==> config.mk <==
export PLATFORM = asap7
export DESIGN_NAME = quad_decoder
export DESIGN_NICKNAME = d
export VERILOG_FILES = /design/src/rtl/quad_decoder.sv
export SDC_FILE = /design/constraint.sdc
export NUM_CORES = 1
export LEC_CHECK = 0
export BUFFER_PORTS_ARGS = -buffer_cell BUFx2_ASAP7_75t_R
export CORE_MARGIN = 1.5
export CORE_UTILIZATION = 50
export CORNER = TC
export CTS_CLUSTER_SIZE = 20
export DETAILED_ROUTE_END_ITERATION = 6
export HOLD_SLACK_MARGIN = 3.0
export PLACE_DENSITY = 0.79
export SETUP_SLACK_MARGIN = 15.0
export SYNTH_ARGS = -nofsm -noshare
export SYNTH_HDL_FRONTEND = slang
export SYNTH_SLANG_ARGS = --single-unit
==> constraint.sdc <==
# times in ps, capacitances in fF
create_clock -name clk -period 740 [get_ports clk]
set_input_delay 185 -clock clk [delete_from_list [all_inputs] [get_ports clk]]
set_output_delay 185 -clock clk [all_outputs]
set_load 2 [all_outputs]
==> src/rtl/quad_decoder.sv <==
// Quadrature decoder: synchronizes encoder phases A/B, emits step/dir pulses and a wrapping count.
// Optional index reset of the count is built when QDEC_INDEX_EN is defined.
module quad_decoder #(
  parameter int WIDTH       = 4,
  parameter int SYNC_STAGES = 2
) (
  input  logic             clk,
  input  logic             rst_n,
  input  logic             a_in,
  input  logic             b_in,
  input  logic             err_clr,
`ifdef QDEC_INDEX_EN
  input  logic             idx_in,
`endif
  output logic [WIDTH-1:0] count,
  output logic             dir,
  output logic             step,
  output logic             err
);

  localparam int                 PRIME_W    = $clog2(SYNC_STAGES + 2);
  localparam logic [PRIME_W-1:0] PRIME_DONE = PRIME_W'(SYNC_STAGES + 1);

  logic [SYNC_STAGES-1:0] a_sync_q, a_sync_d;
  logic [SYNC_STAGES-1:0] b_sync_q, b_sync_d;
  logic [1:0]             prev_q, prev_d;
  logic [1:0]             cur;
  logic [PRIME_W-1:0]     prime_cnt_q, prime_cnt_d;
  logic                   primed;
  logic [WIDTH-1:0]       count_q, count_d;
  logic                   dir_q, dir_d;
  logic                   step_q, step_d;
  logic                   err_q, err_d;
  logic                   fwd, bwd, illegal;

`ifdef QDEC_INDEX_EN
  logic [SYNC_STAGES-1:0] idx_sync_q, idx_sync_d;
  logic                   idx_prev_q, idx_prev_d;
  logic                   idx_rise;
`endif

  assign cur    = {a_sync_q[SYNC_STAGES-1], b_sync_q[SYNC_STAGES-1]};
  assign primed = (prime_cnt_q == PRIME_DONE);

  // Gray-code transition classification on {a,b}: forward is 00->10->11->01->00.
  always_comb begin
    fwd     = 1'b0;
    bwd     = 1'b0;
    illegal = 1'b0;
    case ({prev_q, cur})
      4'b00_10, 4'b10_11, 4'b11_01, 4'b01_00: fwd     = 1'b1;
      4'b00_01, 4'b01_11, 4'b11_10, 4'b10_00: bwd     = 1'b1;
      4'b00_11, 4'b11_00, 4'b01_10, 4'b10_01: illegal = 1'b1;
      default: ;
    endcase
  end

  always_comb begin
    a_sync_d    = {a_sync_q[SYNC_STAGES-2:0], a_in};
    b_sync_d    = {b_sync_q[SYNC_STAGES-2:0], b_in};
    prev_d      = cur;
    prime_cnt_d = primed ? prime_cnt_q : prime_cnt_q + PRIME_W'(1);
    count_d     = count_q;
    dir_d       = dir_q;
    step_d      = 1'b0;
    err_d       = err_q;
`ifdef QDEC_INDEX_EN
    idx_sync_d  = {idx_sync_q[SYNC_STAGES-2:0], idx_in};
    idx_prev_d  = idx_sync_q[SYNC_STAGES-1];
    idx_rise    = primed & idx_sync_q[SYNC_STAGES-1] & ~idx_prev_q;
`endif

    if (primed) begin
      if (err_clr) err_d = 1'b0;
      if (fwd) begin
        count_d = count_q + WIDTH'(1);
        dir_d   = 1'b1;
        step_d  = 1'b1;
      end else if (bwd) begin
        count_d = count_q - WIDTH'(1);
        dir_d   = 1'b0;
        step_d  = 1'b1;
      end else if (illegal) begin
        err_d = 1'b1;
      end
`ifdef QDEC_INDEX_EN
      // Index edge zeroes the position but leaves the step/dir report intact.
      if (idx_rise) count_d = '0;
`endif
    end else if (err_clr) begin
      err_d = 1'b0;
    end
  end

  always_ff @(posedge clk or negedge rst_n) begin
    if (!rst_n) begin
      a_sync_q    <= '0;
      b_sync_q    <= '0;
      prev_q      <= 2'b00;
      prime_cnt_q <= '0;
      count_q     <= '0;
      dir_q       <= 1'b0;
      step_q      <= 1'b0;
      err_q       <= 1'b0;
`ifdef QDEC_INDEX_EN
      idx_sync_q  <= '0;
      idx_prev_q  <= 1'b0;
`endif
    end else begin
      a_sync_q    <= a_sync_d;
      b_sync_q    <= b_sync_d;
      prev_q      <= prev_d;
      prime_cnt_q <= prime_cnt_d;
      count_q     <= count_d;
      dir_q       <= dir_d;
      step_q      <= step_d;
      err_q       <= err_d;
`ifdef QDEC_INDEX_EN
      idx_sync_q  <= idx_sync_d;
      idx_prev_q  <= idx_prev_d;
`endif
    end
  end

  assign count = count_q;
  assign dir   = dir_q;
  assign step  = step_q;
  assign err   = err_q;

endmodule

After elaboration in Yosys (flattened, before gate mapping)

Index checks and enable logic that the tools add are counted.

Flip-flop bits (word level): 15
Input bits: 5
Output and inout bits: 7
Logic and storage cells: 44

Add/subtract/negate cells: 3
Equal/unequal tests: 13
Mux-type cells: 15
Reduce and logical (&&, ||, !) cells: 5

Operators by type and width:

| cell                | number |
|---|---|
| $eq 4x4->1 const B  | 6 |
| $mux 1              | 13 |
| $eq 4x3->1 const B  | 3 |
| $reduce_or 4->1     | 3 |
| $eq 4x2->1 const B  | 2 |
| $mux 4              | 2 |
| $add 4x1->4 const B | 1 |
| $eq 4x1->1 const B  | 1 |
| $sub 4x1->4 const B | 1 |
| $add 2x1->2 const B | 1 |
| $eq 2x2->1 const B  | 1 |
| $reduce_and 2->1    | 1 |
| $reduce_bool 2->1   | 1 |

Depth between registers and ports, before layout

Word-level depth: 7
Depth in mapped cells: 6
Depth with buffers taken out: 6

Worst setup path after synthesis

OpenSTA, ideal clock, no wires.

Path type: register to output
Start point: register count_q[0], in the netlist count[0]
End point: output count[0]
Arrival time: 99.3 ps
Path slack: 455.7 ps
Stages on the path, launching flop included: 2
Cells stage by stage: DFFASRHQNx1 -> INVx1

RTL lines:

| element                | line | source |
|---|---|---|
| from (decl)            | 30   | `logic [WIDTH-1:0] count_q, count_d;` |
| from (signal assigned) | 114  | `count_q <= count_d;` |
| to (decl)              | 15   | `output logic [WIDTH-1:0] count,` |

No word-level cell between the ends.

Worst setup path in the final report

Start point: register count_q[0], in the netlist count[0]
End point: output count[0]

No word-level cell between the ends.

==> PnR_summary.wiki <==
{| class="wikitable"
! Metric !! Value
|-
| Leakage || 6.99 nW
|-
| Detailed-placement wirelength estimate || 108 um
|-
| Width of the die || between 7 and 8 um
|-
| Length of routed M4 wiring || about 10 um
|-
| Hold Crit Class || register to register
|-
| Mean Syn Cell Area || approximately 0.18 um2
|-
| Number of inserted diodes || 0
|-
| Clk Latency, worst-skew pair || about 42 ps
|-
| Startpoint Class || register
|-
| Worst-case hold slack || about 46 ps
|-
| Most used flip-flop cell after synthesis || DFFASRHQNx1
|-
| Number of buffers added for setup after CTS || 0
|-
| Max-slew violation total from the final report || 0
|-
| Number of instances in the synthesized netlist || 57
|-
| Final-layout setup total negative slack || 0 ps
|-
| I/O Buffers || 11
|-
| Run status || complete, no violations
|-
| Proportion of register bits with asynchronous set or reset after synthesis || 100%
|-
| Die area || 56.0 um2
|-
| Peak Freq || about 2.8 GHz
|-
| Number of buffers added by the clock tree synthesis step || 3
|-
| Hold path endpoint || b_sync_q[1]
|-
| Total routing resource utilization after global routing || approximately 3.1%
|-
| Via Count || about 520
|-
| Fraction of layout instances using a drive strength above 1 || between 20% and 30%
|-
| Worst vdd ir || 2.31 mV
|-
| Setup slack of the worst register-to-register path || approximately 450 ps
|-
| Post-synthesis cell type count || 17
|-
| Total Routed Length || around 130 um
|-
| Cell Rows || 16
|-
| Sequential element share of the synthesized area || a little under three fifths
|-
| Clock root buffer || BUFx2
|-
| M2 WL || about 54 um
|-
| H-Tree Depth || 1
|-
| Worst Hold Launch || b_sync_q[0]
|-
| Library cell occupying the most area in the post-synthesis netlist || DFFASRHQNx1
|-
| Setup slack after placement || approximately 430 ps
|-
| Ratio of total power to cell area || a little under 6000 mW/mm2
|-
| Clock Pin Slew Worst Setup and Hold Paths || roughly 26 ps
|-
| Time the final worst path needs with I/O delays and setup || 359 ps
|-
| Maximum number of pins on one net before global-route repair || 16
|-
| Placer Congestion || approximately 0.47
|-
| Count of antenna-violating nets left after detailed routing || 0
|-
| Required @ worst endpoint || between 500 and 600 ps
|-
| Category of the most critical setup path || register to output pin
|-
| Length of the first detailed-routing pass in iterations || 2
|-
| Area grow syn2layout || 26.3%
|-
| Number of endpoints failing setup at the final stage || 0
|-
| Launch point of the worst reg-to-reg path || a_sync_q[1]
|-
| Worst Clk Skew || between 3 and 4 ps
|-
| Top cell type's share of synthesized area || 56.6%
|-
| Resize count post-CTS || 0
|-
| Post-route core utilization || 66.3%
|-
| Drc violations || 0
|-
| Final period util || between 40% and 50%
|-
| Count of maximum capacitance violations || 0
|-
| Number of instances in the placed design || around 110
|-
| CTS max path bufs || 2
|-
| RSZ-0062 raised after global routing || false
|-
| Arrival time reported for the critical path endpoint || between 150 and 200 ps
|-
| Number of global-route vias before repair || approximately 520
|-
| Total of warnings raised by yosys || 1
|-
| Area of the mapped netlist || 10.0 um2
|-
| Hold-fix buffers at CTS || 0
|-
| TritonCTS clock tree || done
|-
| Number of sinks handled by clock tree synthesis || 15
|-
| Cell with the most instances after synthesis || DFFASRHQNx1
|-
| Avg Vias per Cell || 4.42
|-
| Top post-synthesis cells by area || DFFASRHQNx1 57%, XNOR2x1 10%, INVx1 5.2%, AOI21x1 3.5%, NOR3x1 3.2%
|-
| Core Box Area || 19.1 um2
|-
| Most instantiated cells after synthesis || 15 x DFFASRHQNx1, 12 x INVx1, 6 x XNOR2x1, 3 x AOI21x1, 3 x NAND2x1
|-
| Effective utilization at floorplan || a little over half
|-
| Endpoint of the worst register-to-register path || count[2]
|-
| Hold Path Stages || 1
|-
| Post-DP Area || 12.4 um2
|-
| Wirelength per Cell || 1.12 um
|-
| Residual overflow from global routing || 0
|-
| Wire length on M3 || 62 um
|-
| Transition time of the tightest slew-check pin || between 60 and 70 ps
|-
| Total power draw || 0.0744 mW
|-
| Floorplan die height || ~7.5 um
|-
| Starting DRC count in detailed routing || 3
|-
| Hold Violations, Final || 0
|-
| Number of nets in the final layout || between 90 and 100
|-
| Number of primary I/O pins || 12
|-
| Post-layout instance count excluding filler cells || ~120
|-
| Wire length of the first global-routing pass || 228 um
|-
| Setup crit end kind || output pin
|-
| Register bit total from synthesis || 15
|-
| Maximum net fanout on the critical path || 4
|-
| Number of cell instances on the worst register-to-register path || 6
|-
| Final instance area || about 13 um2
|-
| Final Worst Setup Slack || approximately 380 ps
|-
| Worst slew margin relative to its limit || 80.2%
|}
[layout make-up]
class                           instances  area [um2]
Timing Repair Buffer                   11       0.802
Tie cell                               15       0.656
Sequential cell                        15        5.69
Clock buffer                            4       0.292
Multi-Input combinational cell         29        3.79
Fill cell                             101        6.44
Tap cell                               32       0.933
Inverter                               12       0.525
[sequential cells by signal, indices dropped and copies added, names as in the netlist]
register / cells
count: 4
a_sync_q: 2
b_sync_q: 2
prev_q: 2
prime_cnt_q: 2
dir: 1
err: 1
step: 1
[logic make-up (layout without fill, tap and decap cells)]
| kind of cell | after synthesis | count (layout) | synth area share, % |
|---|---|---|---|
| AND/OR/NAND/NOR | 12 | 12 | 12.8 |
| flip-flops | 15 | 15 | 56.6 |
| buffers and inverters | 12 | 27 | 5.22 |
| AO/OA/AOI/OAI | 8 | 8 | 9.29 |
| adder cells (fa/ha/maj) | 1 | 1 | 2.03 |
| XOR/XNOR | 8 | 8 | 13.6 |
| other | 1 | 15 | 0.435 |
[worst max-delay path by stage]
stage              from        to  slack (ps)  cells after the start
3_5_place_dp   count[0]  count[0]         431                      2
2_1_floorplan  count[0]  count[0]         456                      1
3_3_place_gp   count[0]  count[0]         434                      2
4_1_cts        count[0]  count[0]         380                      2
5_1_grt        count[0]  count[0]         375                      2
6_report       count[0]  count[0]         381                      2
[report_power, final]
| part | switching (mW) | leakage [nW] | internal (mW) | total, mW |
|---|---|---|---|---|
| Sequential | 0.00488 | 2.75 | 0.0277 | 0.0326 |
| Clock | 0.00722 | 0.273 | 0.00550 | 0.0127 |
| Combinational | 0.0148 | 3.97 | 0.0143 | 0.0291 |
[worst max-delay path, stage by stage, from the launching register on]
cell and delay, ps:
DFFASRHQNx1 77, INVx1 27, BUFx2 27
[layout by cell type, fill, tap and decap left out, types with 2 or more instances in the layout]
cell type,Yosys,routed
AND3x1,2,2
AOI21x1,3,3
BUFx2,0,15
DFFASRHQNx1,15,15
INVx1,12,12
NAND2x1,3,3
NOR3x1,2,2
OA211x2,2,2
OA21x2,2,2
OR3x1,2,2
TIEHIx1,1,15
XNOR2x1,6,6
XOR2x2,2,2
[routing by layer]
| metal | share of wire [%] | GRT usage [%] | vias up |
|---|---|---|---|
| M2 | 41 | 6.41 | 287 |
| M1 | - | - | 207 |
| M4 | 7.6 | 1.88 | 5 |
| M3 | 47 | 5.81 | 22 |
| M7 | 0 | 0 | - |
| M5 | 3.8 | 1.33 | 0 |
| M6 | 0 | 0 | 0 |
(Power assumes the default switching activity.)
